[config.mk]
export PLATFORM = asap7
export DESIGN_NAME = nes_sram_arbiter_flat
export DESIGN_NICKNAME = d
export VERILOG_FILES = /design/src/rtl/nes_sram_arbiter_if.sv /design/src/rtl/nes_sram_arbiter.sv /design/src/flat_wrapper.sv
export SDC_FILE = /design/constraint.sdc
export NUM_CORES = 1
export LEC_CHECK = 0
export ABC_AREA = 1
export BUFFER_PORTS_ARGS = -buffer_cell BUFx2_ASAP7_75t_R
export CAP_MARGIN = 10
export CORE_MARGIN = 1.2
export CORE_UTILIZATION = 56
export CORNER = BC
export DETAILED_ROUTE_END_ITERATION = 8
export PLACE_DENSITY = 0.9
export SLEW_MARGIN = 5
export SYNTH_ARGS = -nofsm -noshare
export SYNTH_HDL_FRONTEND = slang
export SYNTH_SLANG_ARGS = --single-unit
[constraint.sdc]
# times in ps, capacitances in fF
create_clock -name clk -period 330 [get_ports clk]
set_input_delay 33 -clock clk [delete_from_list [all_inputs] [get_ports clk]]
set_output_delay 33 -clock clk [all_outputs]
set_load 1 [all_outputs]
[src/rtl/nes_sram_arbiter_if.sv]
// Bundle of the two requester ports plus the multiplexed-address SRAM pad signals.
// slave = arbiter side, master = requesters / pad bank side.
interface nes_sram_arbiter_if;
    logic        p0_req;
    logic        p0_we;
    logic [19:0] p0_addr;
    logic [7:0]  p0_wdata;
    logic        p0_ack;
    logic [7:0]  p0_rdata;
    logic        p1_req;
    logic        p1_we;
    logic [19:0] p1_addr;
    logic [7:0]  p1_wdata;
    logic        p1_ack;
    logic [7:0]  p1_rdata;
    logic        busy;
    logic [1:0]  sram_ale;
    logic [3:0]  sram_adrh;
    logic        sram_cen;
    logic        sram_rdn;
    logic        sram_wdn;
    logic        sram_bus_oen;
    logic [7:0]  sram_do;
    logic [7:0]  sram_di;

    modport slave (
        input  p0_req, p0_we, p0_addr, p0_wdata, p1_req, p1_we, p1_addr, p1_wdata, sram_di,
        output p0_ack, p0_rdata, p1_ack, p1_rdata, busy,
               sram_ale, sram_adrh, sram_cen, sram_rdn, sram_wdn, sram_bus_oen, sram_do
    );

    modport master (
        output p0_req, p0_we, p0_addr, p0_wdata, p1_req, p1_we, p1_addr, p1_wdata, sram_di,
        input  p0_ack, p0_rdata, p1_ack, p1_rdata, busy,
               sram_ale, sram_adrh, sram_cen, sram_rdn, sram_wdn, sram_bus_oen, sram_do
    );
endinterface

[src/rtl/nes_sram_arbiter.sv]
// Two-port (PPU priority, CPU second) arbiter for the external 8-bit multiplexed-address SRAM.
// Optional SRAM_ALE_SKIP_EN: skip ALE phases whose address byte is already latched in the SRAM.
module nes_sram_arbiter #(
    parameter int ALE_CYCLES = 1,
    parameter int ACC_CYCLES = 2
) (
    input logic               clk,
    input logic               rst_n,
    nes_sram_arbiter_if.slave bus
);
    typedef enum logic [2:0] {IDLE, ALE0, ALE1, ACCESS, RECOVER} state_t;

    localparam logic [7:0] ALE_LAST = 8'(ALE_CYCLES - 1);
    localparam logic [7:0] ACC_LAST = 8'(ACC_CYCLES - 1);

    state_t          state, state_n;
    logic [7:0]      cnt;
    logic            phase_last;

    logic [1:0]      req, we_in;
    logic [1:0][19:0] addr_in;
    logic [1:0][7:0] wdata_in;

    logic            gnt, gnt_q, we_q, cur_we;
    logic [19:0]     addr_q, cur_addr;
    logic [7:0]      wdata_q, cur_wdata;
    logic            need_lo, need_mid;

    logic [1:0]      ale_q, ale_n;
    logic [3:0]      adrh_q, adrh_n;
    logic            cen_q, cen_n, rdn_q, rdn_n, wdn_q, wdn_n, oen_q, oen_n, busy_q, busy_n;
    logic [7:0]      do_q, do_n;
    logic [1:0]      ack_q;
    logic [1:0][7:0] rdata_q;

    assign req      = {bus.p1_req, bus.p0_req};
    assign we_in    = {bus.p1_we, bus.p0_we};
    assign addr_in  = {bus.p1_addr, bus.p0_addr};
    assign wdata_in = {bus.p1_wdata, bus.p0_wdata};
    assign gnt      = ~req[0];

    // In IDLE the granted port's inputs feed the output registers directly; afterwards the copy.
    always_comb begin
        cur_we    = we_q;
        cur_addr  = addr_q;
        cur_wdata = wdata_q;
        if (state == IDLE) begin
            cur_we    = we_in[gnt];
            cur_addr  = addr_in[gnt];
            cur_wdata = wdata_in[gnt];
        end
    end

    assign phase_last = (state == ACCESS) ? (cnt == ACC_LAST) : (cnt == ALE_LAST);

`ifdef SRAM_ALE_SKIP_EN
    logic       lo_v, mid_v;
    logic [7:0] lo_q, mid_q;

    always_ff @(posedge clk or negedge rst_n) begin
        if (!rst_n) begin
            lo_v  <= 1'b0;
            mid_v <= 1'b0;
            lo_q  <= '0;
            mid_q <= '0;
        end else begin
            if (state == ALE0) begin
                lo_v <= 1'b1;
                lo_q <= addr_q[7:0];
            end
            if (state == ALE1) begin
                mid_v <= 1'b1;
                mid_q <= addr_q[15:8];
            end
        end
    end

    assign need_lo  = !(lo_v && (lo_q == cur_addr[7:0]));
    assign need_mid = !(mid_v && (mid_q == cur_addr[15:8]));
`else
    assign need_lo  = 1'b1;
    assign need_mid = 1'b1;
`endif

    always_ff @(posedge clk or negedge rst_n) begin
        if (!rst_n) begin
            state <= IDLE;
            cnt   <= '0;
        end else begin
            state <= state_n;
            cnt   <= (state_n == state) ? cnt + 8'd1 : 8'd0;
        end
    end

    always_comb begin
        state_n = state;
        case (state)
            IDLE:    if (|req) state_n = need_lo ? ALE0 : (need_mid ? ALE1 : ACCESS);
            ALE0:    if (phase_last) state_n = need_mid ? ALE1 : ACCESS;
            ALE1:    if (phase_last) state_n = ACCESS;
            ACCESS:  if (phase_last) state_n = RECOVER;
            RECOVER: state_n = IDLE;
            default: state_n = IDLE;
        endcase
    end

    // Output values are decoded from the next state so the pads change on the state edge.
    always_comb begin
        ale_n  = 2'b00;
        adrh_n = adrh_q;
        cen_n  = 1'b1;
        rdn_n  = 1'b1;
        wdn_n  = 1'b1;
        oen_n  = 1'b1;
        do_n   = do_q;
        busy_n = (state_n != IDLE);
        case (state_n)
            ALE0: begin
                ale_n  = 2'b01;
                oen_n  = 1'b0;
                do_n   = cur_addr[7:0];
                adrh_n = cur_addr[19:16];
            end
            ALE1: begin
                ale_n  = 2'b10;
                oen_n  = 1'b0;
                do_n   = cur_addr[15:8];
                adrh_n = cur_addr[19:16];
            end
            ACCESS: begin
                cen_n  = 1'b0;
                adrh_n = cur_addr[19:16];
                if (cur_we) begin
                    wdn_n = 1'b0;
                    oen_n = 1'b0;
                    do_n  = cur_wdata;
                end else begin
                    rdn_n = 1'b0;
                end
            end
            RECOVER: begin
                if (cur_we) begin
                    oen_n = 1'b0;
                    do_n  = cur_wdata;
                end
            end
            default: ;
        endcase
    end

    always_ff @(posedge clk or negedge rst_n) begin
        if (!rst_n) begin
            gnt_q   <= 1'b0;
            we_q    <= 1'b0;
            addr_q  <= '0;
            wdata_q <= '0;
        end else if (state == IDLE && |req) begin
            gnt_q   <= gnt;
            we_q    <= cur_we;
            addr_q  <= cur_addr;
            wdata_q <= cur_wdata;
        end
    end

    always_ff @(posedge clk or negedge rst_n) begin
        if (!rst_n) begin
            ale_q   <= 2'b00;
            adrh_q  <= '0;
            cen_q   <= 1'b1;
            rdn_q   <= 1'b1;
            wdn_q   <= 1'b1;
            oen_q   <= 1'b1;
            do_q    <= '0;
            busy_q  <= 1'b0;
            ack_q   <= '0;
            rdata_q <= '0;
        end else begin
            ale_q  <= ale_n;
            adrh_q <= adrh_n;
            cen_q  <= cen_n;
            rdn_q  <= rdn_n;
            wdn_q  <= wdn_n;
            oen_q  <= oen_n;
            do_q   <= do_n;
            busy_q <= busy_n;
            ack_q  <= '0;
            if (state == ACCESS && phase_last) begin
                ack_q[gnt_q] <= 1'b1;
                if (!we_q) rdata_q[gnt_q] <= bus.sram_di;
            end
        end
    end

    assign bus.sram_ale     = ale_q;
    assign bus.sram_adrh    = adrh_q;
    assign bus.sram_cen     = cen_q;
    assign bus.sram_rdn     = rdn_q;
    assign bus.sram_wdn     = wdn_q;
    assign bus.sram_bus_oen = oen_q;
    assign bus.sram_do      = do_q;
    assign bus.busy         = busy_q;
    assign bus.p0_ack       = ack_q[0];
    assign bus.p1_ack       = ack_q[1];
    assign bus.p0_rdata     = rdata_q[0];
    assign bus.p1_rdata     = rdata_q[1];
endmodule
[src/flat_wrapper.sv]
// flat-port wrapper written by rule: the top's interface ports become plain ports
module nes_sram_arbiter_flat 
#(
    parameter int ALE_CYCLES = 1,
    parameter int ACC_CYCLES = 2
)
  (clk, rst_n, bus_p0_req, bus_p0_we, bus_p0_addr, bus_p0_wdata, bus_p1_req, bus_p1_we, bus_p1_addr, bus_p1_wdata, bus_sram_di, bus_p0_ack, bus_p0_rdata, bus_p1_ack, bus_p1_rdata, bus_busy, bus_sram_ale, bus_sram_adrh, bus_sram_cen, bus_sram_rdn, bus_sram_wdn, bus_sram_bus_oen, bus_sram_do);
  nes_sram_arbiter_if bus_i ();
  input logic clk;
  input logic rst_n;
  input wire logic [$bits(bus_i.p0_req)-1:0] bus_p0_req;
  input wire logic [$bits(bus_i.p0_we)-1:0] bus_p0_we;
  input wire logic [$bits(bus_i.p0_addr)-1:0] bus_p0_addr;
  input wire logic [$bits(bus_i.p0_wdata)-1:0] bus_p0_wdata;
  input wire logic [$bits(bus_i.p1_req)-1:0] bus_p1_req;
  input wire logic [$bits(bus_i.p1_we)-1:0] bus_p1_we;
  input wire logic [$bits(bus_i.p1_addr)-1:0] bus_p1_addr;
  input wire logic [$bits(bus_i.p1_wdata)-1:0] bus_p1_wdata;
  input wire logic [$bits(bus_i.sram_di)-1:0] bus_sram_di;
  output wire logic [$bits(bus_i.p0_ack)-1:0] bus_p0_ack;
  output wire logic [$bits(bus_i.p0_rdata)-1:0] bus_p0_rdata;
  output wire logic [$bits(bus_i.p1_ack)-1:0] bus_p1_ack;
  output wire logic [$bits(bus_i.p1_rdata)-1:0] bus_p1_rdata;
  output wire logic [$bits(bus_i.busy)-1:0] bus_busy;
  output wire logic [$bits(bus_i.sram_ale)-1:0] bus_sram_ale;
  output wire logic [$bits(bus_i.sram_adrh)-1:0] bus_sram_adrh;
  output wire logic [$bits(bus_i.sram_cen)-1:0] bus_sram_cen;
  output wire logic [$bits(bus_i.sram_rdn)-1:0] bus_sram_rdn;
  output wire logic [$bits(bus_i.sram_wdn)-1:0] bus_sram_wdn;
  output wire logic [$bits(bus_i.sram_bus_oen)-1:0] bus_sram_bus_oen;
  output wire logic [$bits(bus_i.sram_do)-1:0] bus_sram_do;
  assign bus_i.p0_req = bus_p0_req;
  assign bus_i.p0_we = bus_p0_we;
  assign bus_i.p0_addr = bus_p0_addr;
  assign bus_i.p0_wdata = bus_p0_wdata;
  assign bus_i.p1_req = bus_p1_req;
  assign bus_i.p1_we = bus_p1_we;
  assign bus_i.p1_addr = bus_p1_addr;
  assign bus_i.p1_wdata = bus_p1_wdata;
  assign bus_i.sram_di = bus_sram_di;
  assign bus_p0_ack = bus_i.p0_ack;
  assign bus_p0_rdata = bus_i.p0_rdata;
  assign bus_p1_ack = bus_i.p1_ack;
  assign bus_p1_rdata = bus_i.p1_rdata;
  assign bus_busy = bus_i.busy;
  assign bus_sram_ale = bus_i.sram_ale;
  assign bus_sram_adrh = bus_i.sram_adrh;
  assign bus_sram_cen = bus_i.sram_cen;
  assign bus_sram_rdn = bus_i.sram_rdn;
  assign bus_sram_wdn = bus_i.sram_wdn;
  assign bus_sram_bus_oen = bus_i.sram_bus_oen;
  assign bus_sram_do = bus_i.sram_do;
  nes_sram_arbiter #(.ALE_CYCLES(ALE_CYCLES), .ACC_CYCLES(ACC_CYCLES)) u_core (.clk(clk), .rst_n(rst_n), .bus(bus_i));
endmodule
After elaboration in Yosys (flattened, before gate mapping):

Cells that the tools add are included.

* equal/unequal tests: 10
* add/subtract/negate cells: 1
* muxes and demuxes: 31
* magnitude comparators: 3
* reduce and logical (&&, ||, !) cells: 13
* bitwise gates (word level): 2

Operators by type and width (count)
* $mux W20: 3
* $mux W8: 6
* $pmux W8 S3: 1
* $bwmux W16: 1
* $eq A3 B2 Y1 const B: 4
* $mux W3: 4
* $pmux W3 S4: 1
* $mux W1: 10
* $add A8 B1 Y8 const B: 1
* $demux W8 S1: 1
* $eq A8 B1 Y1 const B: 1
* $logic_not A8 Y1: 1
* $eq A3 B1 Y1 const B: 2
* $reduce_bool A3 Y1: 2
* $reduce_or A2 Y1: 3
* $lt A1 B2 Y1 const B: 2
* $pmux W2 S2: 1
* $reduce_and A2 Y1: 2
* $eq A3 B3 Y1: 1
* $eq A3 B3 Y1 const B: 1
* $logic_and A1 B1 Y1: 3
* $logic_not A3 Y1: 1
* $reduce_or A3 Y1: 1
* $mux W2: 1
* 5 further kinds: 6

* input port bits: 70
* output and inout port bits: 37
* register bits: 78
* word-level logic and storage cells: 77

Logic depth before layout (Yosys ltp):

Gate-level depths: netlist of run 1.

* word-level depth: 8
* depth in mapped cells: 13
* depth with buffers taken out: 12

Worst setup path after synthesis of run 1:

No wires, ideal clock.

* path type: register to register
* start: reg u_core.state[2]
* end: reg u_core.do_q[0], in the netlist u_core.bus.sram_do[0]
* slack: 77.6 ps
* data arrival time: 237.4 ps
* required time: 315.0 ps
* period minus slack after synthesis: 252.4 ps
* buffers on the path: 1
* library setup time: 15.0 ps
* stages on the path, launching flop included: 13
* cells stage by stage: DFFASRHQNx1 > INVx5 > NOR3x2 > NAND3x2 > NAND2x2 > INVx2 > NAND2x1 > NAND2x2 > OAI21x1 > AOI21x1 > BUFx6f > NAND2x2 > NAND2x2

* word-level cells in the longest chain between the ends: 8
* elaborated cells on any way between the ends: 23
* classes of those cells: 8 x eq/ne; 11 x mux; 4 x reduce/logical

RTL lines
* start: declaration: RTL line nes_sram_arbiter.sv:16 `state_t state, state_n;`
* start signal: assignment: RTL line nes_sram_arbiter.sv:90 `state <= state_n;`
* $eq A3 B2 Y1: RTL line nes_sram_arbiter.sv:54, nes_sram_arbiter.sv:97
* $mux W1: RTL line nes_sram_arbiter.sv:54 `assign phase_last = (state == ACCESS) ? (cnt == ACC_LAST) : (cnt == ALE_LAST);`
* $mux W3, on equally long branches: RTL line nes_sram_arbiter.sv:101, nes_sram_arbiter.sv:99, nes_sram_arbiter.sv:100
* $pmux W3 S4: RTL line nes_sram_arbiter.sv:97 `case (state)`
* $eq A3 B2 Y1 / $eq A3 B3 Y1 (equally long branches): RTL line nes_sram_arbiter.sv:117 `case (state_n)`
* $reduce_or A2 Y1 (no source line)
* $ne A2 B1 Y1 (no source line) / $reduce_bool A3 Y1 (equally long branches)
* $reduce_and A2 Y1 (no source line)
* end signal: assignment: RTL line nes_sram_arbiter.sv:184 `do_q <= do_n;`
* end: declaration: RTL line nes_sram_arbiter.sv:32 `logic [7:0] do_q, do_n;`

Several ways; a longest one is shown, not always the timed one. The select of a mux whose other input is x is not followed.
A chain may end at the register's enable or synchronous reset.

Final worst setup path of run 1:

* start: reg u_core.state[2]
* end: reg u_core.do_q[1], in the netlist u_core.bus.sram_do[1]

Same word-level chain as after synthesis.

==> results.yml, run 1 <==
status:
  status: "finished, final reports clean"
synth:
  synth_cell_types: 29
  netlist_area_um2: 68.2
  synth-simple-area-share: 0.258
  synth_flop_cell: "DFFASRHQNx1"
  yosysWarnings: 1
  syn_avg_cell_area_um2: 0.134
  synth_adder_area_share: 0
  ys_seq_area_frac: 0.434
  netlist_top_cells_area: "DFFASRHQNx1 43%, AO21x1 9.4%, NOR2x1 7.8%, INVx1 4.9%, NAND2x2 4.9%"
  async_flop_share: 1.00
  ys_seq_elements: 78
  synth_compound_area_frac: 0.215
  synth_comb_area_leader: "simple AND/OR/NAND/NOR gates"
  synthTopCellsByCount: "78 x DFFASRHQNx1, 77 x INVx1, 73 x AO21x1"
  yosys.area_share.xor_xnor: 0.00235
  synth_cells: 509
  yosysTopAreaCellShare: 0.434
  yosysTopAreaCell: "DFFASRHQNx1"
  yosysMostFrequentCell: "DFFASRHQNx1"
critical_path:
  end_kind: "register"
  criticalPathCategory: "register to register"
  cp_max_fo: 9
  worstSetupStartpointType: "register"
  worstPathArrival_ps: 323
  timing.rr.start: "u_core.state[2]"
  startpoint: "u_core.state[2]"
  required_ps: 365
sta:
  fin_ws_ps: 42.2
  fin_tns_setup_ps: 0
  slew_headroom: 0.522
  tightest_slew_ps: 153
  post-route-min-period_ps: 288
  setup_viol: 0
  skew_ps: 3.29
  rsz0062_at_grt: "false"
  hold_ws_ps: 8.13
  period_share: 0.872
  drv_slew: 0
  max_freq_mhz: 3470
  finalHoldViolations: 0
placed_design:
  dpl-instance-area_um2: 80.0
  portBuffers: 106
  place_ws_ps: 49.3
  hpwlAfterDp_mm: 1.05
  gp_congestion: 0.557
final_layout:
  nets: 762
  syn_to_final_growth_pct: 21.4
  antenna_cells: 0
  finish.instance_area_um2: 82.8
  fill_cells: 573
  register_area_um2: 29.6
  multi_input_area_um2: 32.4
  drive_gt1_frac: 0.331
run:
  maxCapViolCount: 0
detailed_routing:
  first_iter_violations: 111
  dr_wl_m4_um: 172
  route.m3.wl_um: 659
  drc: 0
  routedWlPerCell_um: 1.73
  vias: 4878
  drtAntennaViolNets: 0
  first_pass_iters: 3
  wl_mm: 1.34
  viasPerCell: 6.28
  m2Wirelength_um: 459
clocking:
  post-cts-setup-buffers: 0
  cts_buffers: 9
  clkLatencyLatePin_ps: 48
  cts_sinks: 78
  root_buffer: "BUFx4"
  cts_tree: "done"
  clk_pin_slew_ps: 21
  h-tree-depth: 3
  clk_path_buf_depth: 2
power_and_ir_drop:
  power.leakage_uw: 0.0500
  peakVddDrop_mv: 4.65
  internal-power_uw: 390
  p_sw_frac: 0.311
  power_density_nw_per_um2: 6840
  p_switching_uw: 176
  pwr-share-seq: 0.469
  pwr-share-clk: 0.434
  p_comb_frac: 0.096
global_routing:
  grt_max_degree: 46
  globalRoute.totalOverflow: 0
  grt_pass1_vias: 4635
  grt_use_total: 0.0924
  grt_pass1_wl_mm: 2.19
floorplan:
  rows: 40
  die_area_um2: 180
  start_util: 0.576
  die_height_um: 13.4
  die_x_um: 13.4
  io_pins: 107
  core_area_um2: 118
hold_path:
  hold_class: "input port to register"
  min-delay-start: "bus_sram_di[6]"
==> worst max-delay path: stages (launching register included) <==
cell	delay, ps
DFFASRHQNx1	65
INVx5	16
NOR3x2	17
NAND3x2	26
NAND2x2	14
INVx2	8
NAND2x1	9
NAND2x2	12
OAI21x1	30
AOI21x1	17
BUFx3	32
NAND2x2	11
NAND2x2	10
==> area by class of cell <==
| cell class | count | area share |
|---|---|---|
| flip-flops and latches | 78 | 0.357 |
| tie cells | 78 | 0.0412 |
| clock inverters | 6 | 0.0125 |
| repair buffers | 123 | 0.110 |
| inverters | 82 | 0.0453 |
| well taps | 80 | 0.0282 |
| multi-input cells | 320 | 0.392 |
| clock buffers | 10 | 0.0139 |
==> layout by cell type, fill, tap and decap left out, drive strengths merged <==
cell type,instances
BUF,133
INV,86
DFFASRHQN,78
TIEHI,78
AO21,73
NOR2,64
NAND2,60
AND2,35
AOI21,27
OAI21,23
OA211,19
AND3,8
NAND3,2
OA21,2
AND5,2
NOR3,2
CKINVDC,2
AND4,1
OR4,1
XNOR2,1
==> registers in the layout, indices dropped and copies added (netlist names), 2 cells and up <==
signal,count
u_core.bus.sram_do,8
u_core.cnt,8
u_core.wdata_q,8
u_core.bus.sram_adrh,4
u_core.bus.p1_rdata,8
u_core.addr_q,20
u_core.bus.p0_rdata,8
u_core.ack_q,2
u_core.bus.sram_ale,2
u_core.state,3
==> metrics by stage <==
stage,utilization,total power (µW),instances
2_1_floorplan,-,298,586
3_3_place_gp,0.676,325,753
3_5_place_dp,0.676,326,753
4_1_cts,0.699,567,777
5_1_grt,0.699,582,777
6_report,0.699,566,777
==> routing by layer <==
| layer | track usage | vias to the layer above | part of all wire |
|---|---|---|---|
| M7 | 0 | - | 0 |
| M6 | 0 | 0 | 0 |
| M5 | 0.0290 | 2 | 0.038 |
| M4 | 0.0312 | 53 | 0.13 |
| M3 | 0.186 | 338 | 0.49 |
| M2 | 0.207 | 2595 | 0.34 |
| M1 | - | 1890 | - |
==> cell families after synthesis <==
kind of cell,Yosys count
AOI/OAI and AO/OA,144
DFF,78
xor gates and xnor gates,1
buffers and inverters,110
and+or+nand+nor,175
other,1
==> path summary, 6_finish.rpt <==
check | to | slack [ps] | depth (start not counted)
max | u_core.bus.sram_do[1] | 42 | 12
min | u_core.bus.p0_rdata[6] | 8 | 3
max reg2reg | u_core.bus.sram_do[1] | 42 | 12
min reg2reg | u_core.bus.sram_adrh[2] | 48 | 2
max in group asynchronous | u_core.bus.p0_rdata[1] | 236 | 2
min in group asynchronous | u_core.cnt[5] | 9 | 1
==> power by group through the flow <==
stage               registers [µW]  logic, µW  clock network (µW)
finish                         266       54.5                 246
CTS                            266       54.1                 247
floorplan                      274       23.7                   0
global placement               274       51.2                   0
detailed placement             274       51.9                   0
global route                   265       57.9                 258
==> what timing repair did <==
item,4_1_cts,5_1_grt
endpoints found under the hold margin,16,0
gates resized for setup,0,0
hold buffers,8,0
No activity file was read; power rests on OpenSTA's default activity.
==> inputs of run 2 (changes only) <==
- GPL_ROUTABILITY_DRIVEN: default -> 1
- PLACE_DENSITY: 0.9 -> 0.79
==> run 2 against run 1 <==
Clock power down 4%. Maximum frequency down 0.44%. Register-to-register slack about the same. First-iteration DRC count down 0.90%. Clock skew up 0.10 ps. Global-route usage about the same. Power down 1.5%. Non-clock buffer count up 3. Combinational power up 0.7%. Critical path depth down 1.
==> results.yml, run 2 (synthesis gave the netlist of run 1 again) <==
status:
  status: "finished, final reports clean"
sta:
  slew_headroom: 0.625
  skew_ps: 3.39
  hold_ws_ps: 8.59
  setup_viol: 0
  max_freq_mhz: 3460
  post-route-min-period_ps: 289
  drv_slew: 0
  fin_tns_setup_ps: 0
  period_share: 0.876
  finalHoldViolations: 0
  rsz0062_at_grt: "false"
  tightest_slew_ps: 120
detailed_routing:
  drtAntennaViolNets: 0
  vias: 4820
  viasPerCell: 6.18
  first_iter_violations: 110
  wl_mm: 1.34
  first_pass_iters: 3
  routedWlPerCell_um: 1.72
  drc: 0
critical_path:
  crit_path_frequent_cell: "NAND2x2"
  criticalPathCategory: "register to register"
  r2r_slack_ps: 41
  worstSetupStartpointType: "register"
  cp_num_buf_inv: 2
  end_kind: "register"
  worstPathArrival_ps: 323
  slowest_stage: "DFFASRHQNx1"
  cp_cell_sequence: "INVx5 -> NOR3x2 -> NAND3x2 -> NAND2x2 -> AND2x2 -> NOR2x1 -> OAI21x1 -> AOI21x1 -> BUFx6f -> NAND2x2 -> NAND2x2"
  cp_max_fo: 6
  slowest_delay_ps: 65
  crit_family: "simple AND/OR/NAND/NOR gates"
  required_ps: 364
clocking:
  cts_tree: "done"
  h-tree-depth: 3
  clk_pin_slew_ps: 20
  clk_path_buf_depth: 2
  cts_resized: 0
  cts_sinks: 78
  root_buffer: "BUFx4"
  cts_buffers: 9
  clkLatencyLatePin_ps: 47
final_layout:
  drive_gt1_frac: 0.334
  final_common_cell: "BUFx2"
  regMostFlops: "u_core.addr_q"
  syn_to_final_growth_pct: 21.1
  antenna_cells: 0
  fin_util: 0.698
  largest_reg_flops: 20
  fill_cells: 668
  nets: 765
  layout_common_cells: "116 x BUFx2, 78 x DFFASRHQNx1, 78 x TIEHIx1"
floorplan:
  core_area_um2: 118
  die_height_um: 13.4
  rows: 40
  io_pins: 107
  die_area_um2: 180
  die_x_um: 13.4
  start_util: 0.576
global_routing:
  grt_use_total: 0.0929
  grt_max_degree: 37
  globalRoute.totalOverflow: 0
  grt_pass1_vias: 4662
  grt_pass1_wl_mm: 2.19
power_and_ir_drop:
  power.leakage_uw: 0.0503
  peakVddDrop_mv: 4.12
  power_density_nw_per_um2: 6750
run:
  maxCapViolCount: 0
placed_design:
  gp_congestion: 0.567
  portBuffers: 106
  hpwlAfterDp_mm: 1.07
hold_path:
  hold_class: "input port to async pin"
## run 2: changes by cell type in the layout (fill, tap and decap cells not counted), sizes merged
cell / delta
INV: +1
CKINVDC: -2
BUF: +4
## run 2: layer usage
metal | part of all wire | GRT usage | wire, µm | vias to the layer above
M6 | 0 | 0 | 0 | 0
M1 | - | - | - | 1895
M3 | 0.51 | 0.197 | 687 | 276
M7 | 0 | 0 | 0 | -
M5 | 0.045 | 0.0355 | 61 | 0
M4 | 0.094 | 0.0259 | 126 | 66
M2 | 0.35 | 0.195 | 466 | 2583
## run 2: layout make-up
| type | count | area [µm²] | share of cell area |
|---|---|---|---|
| sequential | 78 | 29.6 | 0.358 |
| tie | 78 | 3.41 | 0.0413 |
| tap | 80 | 2.33 | 0.0282 |
| timing repair buffer | 126 | 9.40 | 0.114 |
| inverter | 82 | 3.75 | 0.0454 |
| clock inverter | 5 | 0.481 | 0.00583 |
| clock buffer | 11 | 1.22 | 0.0148 |
| multi-input combinational | 320 | 32.4 | 0.392 |
## run 2: worst register-to-register path, stage delays in order, from the launching register on
cell	delay (ps)
DFFASRHQNx1	65
INVx5	17
NOR3x2	18
NAND3x2	27
NAND2x2	15
AND2x2	21
NOR2x1	22
OAI21x1	12
AOI21x1	36
BUFx6f	27
NAND2x2	9
NAND2x2	9
## run 2: worst paths after layout
check / from / end / cells past startpoint
min reg2reg: u_core.bus.sram_adrh[0] / u_core.bus.sram_adrh[0] / 2
max in group asynchronous: rst_n / u_core.wdata_q[0] / 3
max: u_core.state[2] / u_core.bus.sram_do[7] / 11
max reg2reg: u_core.state[2] / u_core.bus.sram_do[7] / 11
min in group clk: bus_sram_di[7] / u_core.bus.p0_rdata[7] / 3
min: rst_n / u_core.bus.p0_rdata[7] / 2
## run 2: timing repair
| item | 4_1_cts | 5_1_grt |
|---|---|---|
| endpoints found under the hold margin | 16 | 2 |
| hold buffers | 8 | 1 |
| setup buffers | 0 | 0 |
## run 2: power by group
part	switching, µW	leakage, µW	internal (µW)	total [µW]
combinational	31.0	0.0396	23.9	54.9
clock	136	0.00133	101	237
sequential	0	0.00937	266	266
total	167	0.0503	390	557
## run 2: per-stage QoR
stage	std cells	total power (µW)	instance area (µm²)	worst slack (ps)
2_1_floorplan	586	298	71.5	77.6
3_3_place_gp	755	326	80.2	52.1
3_5_place_dp	755	326	80.2	46.0
4_1_cts	779	559	82.5	42.6
5_1_grt	780	572	82.6	30.3
6_report	780	557	82.6	40.9
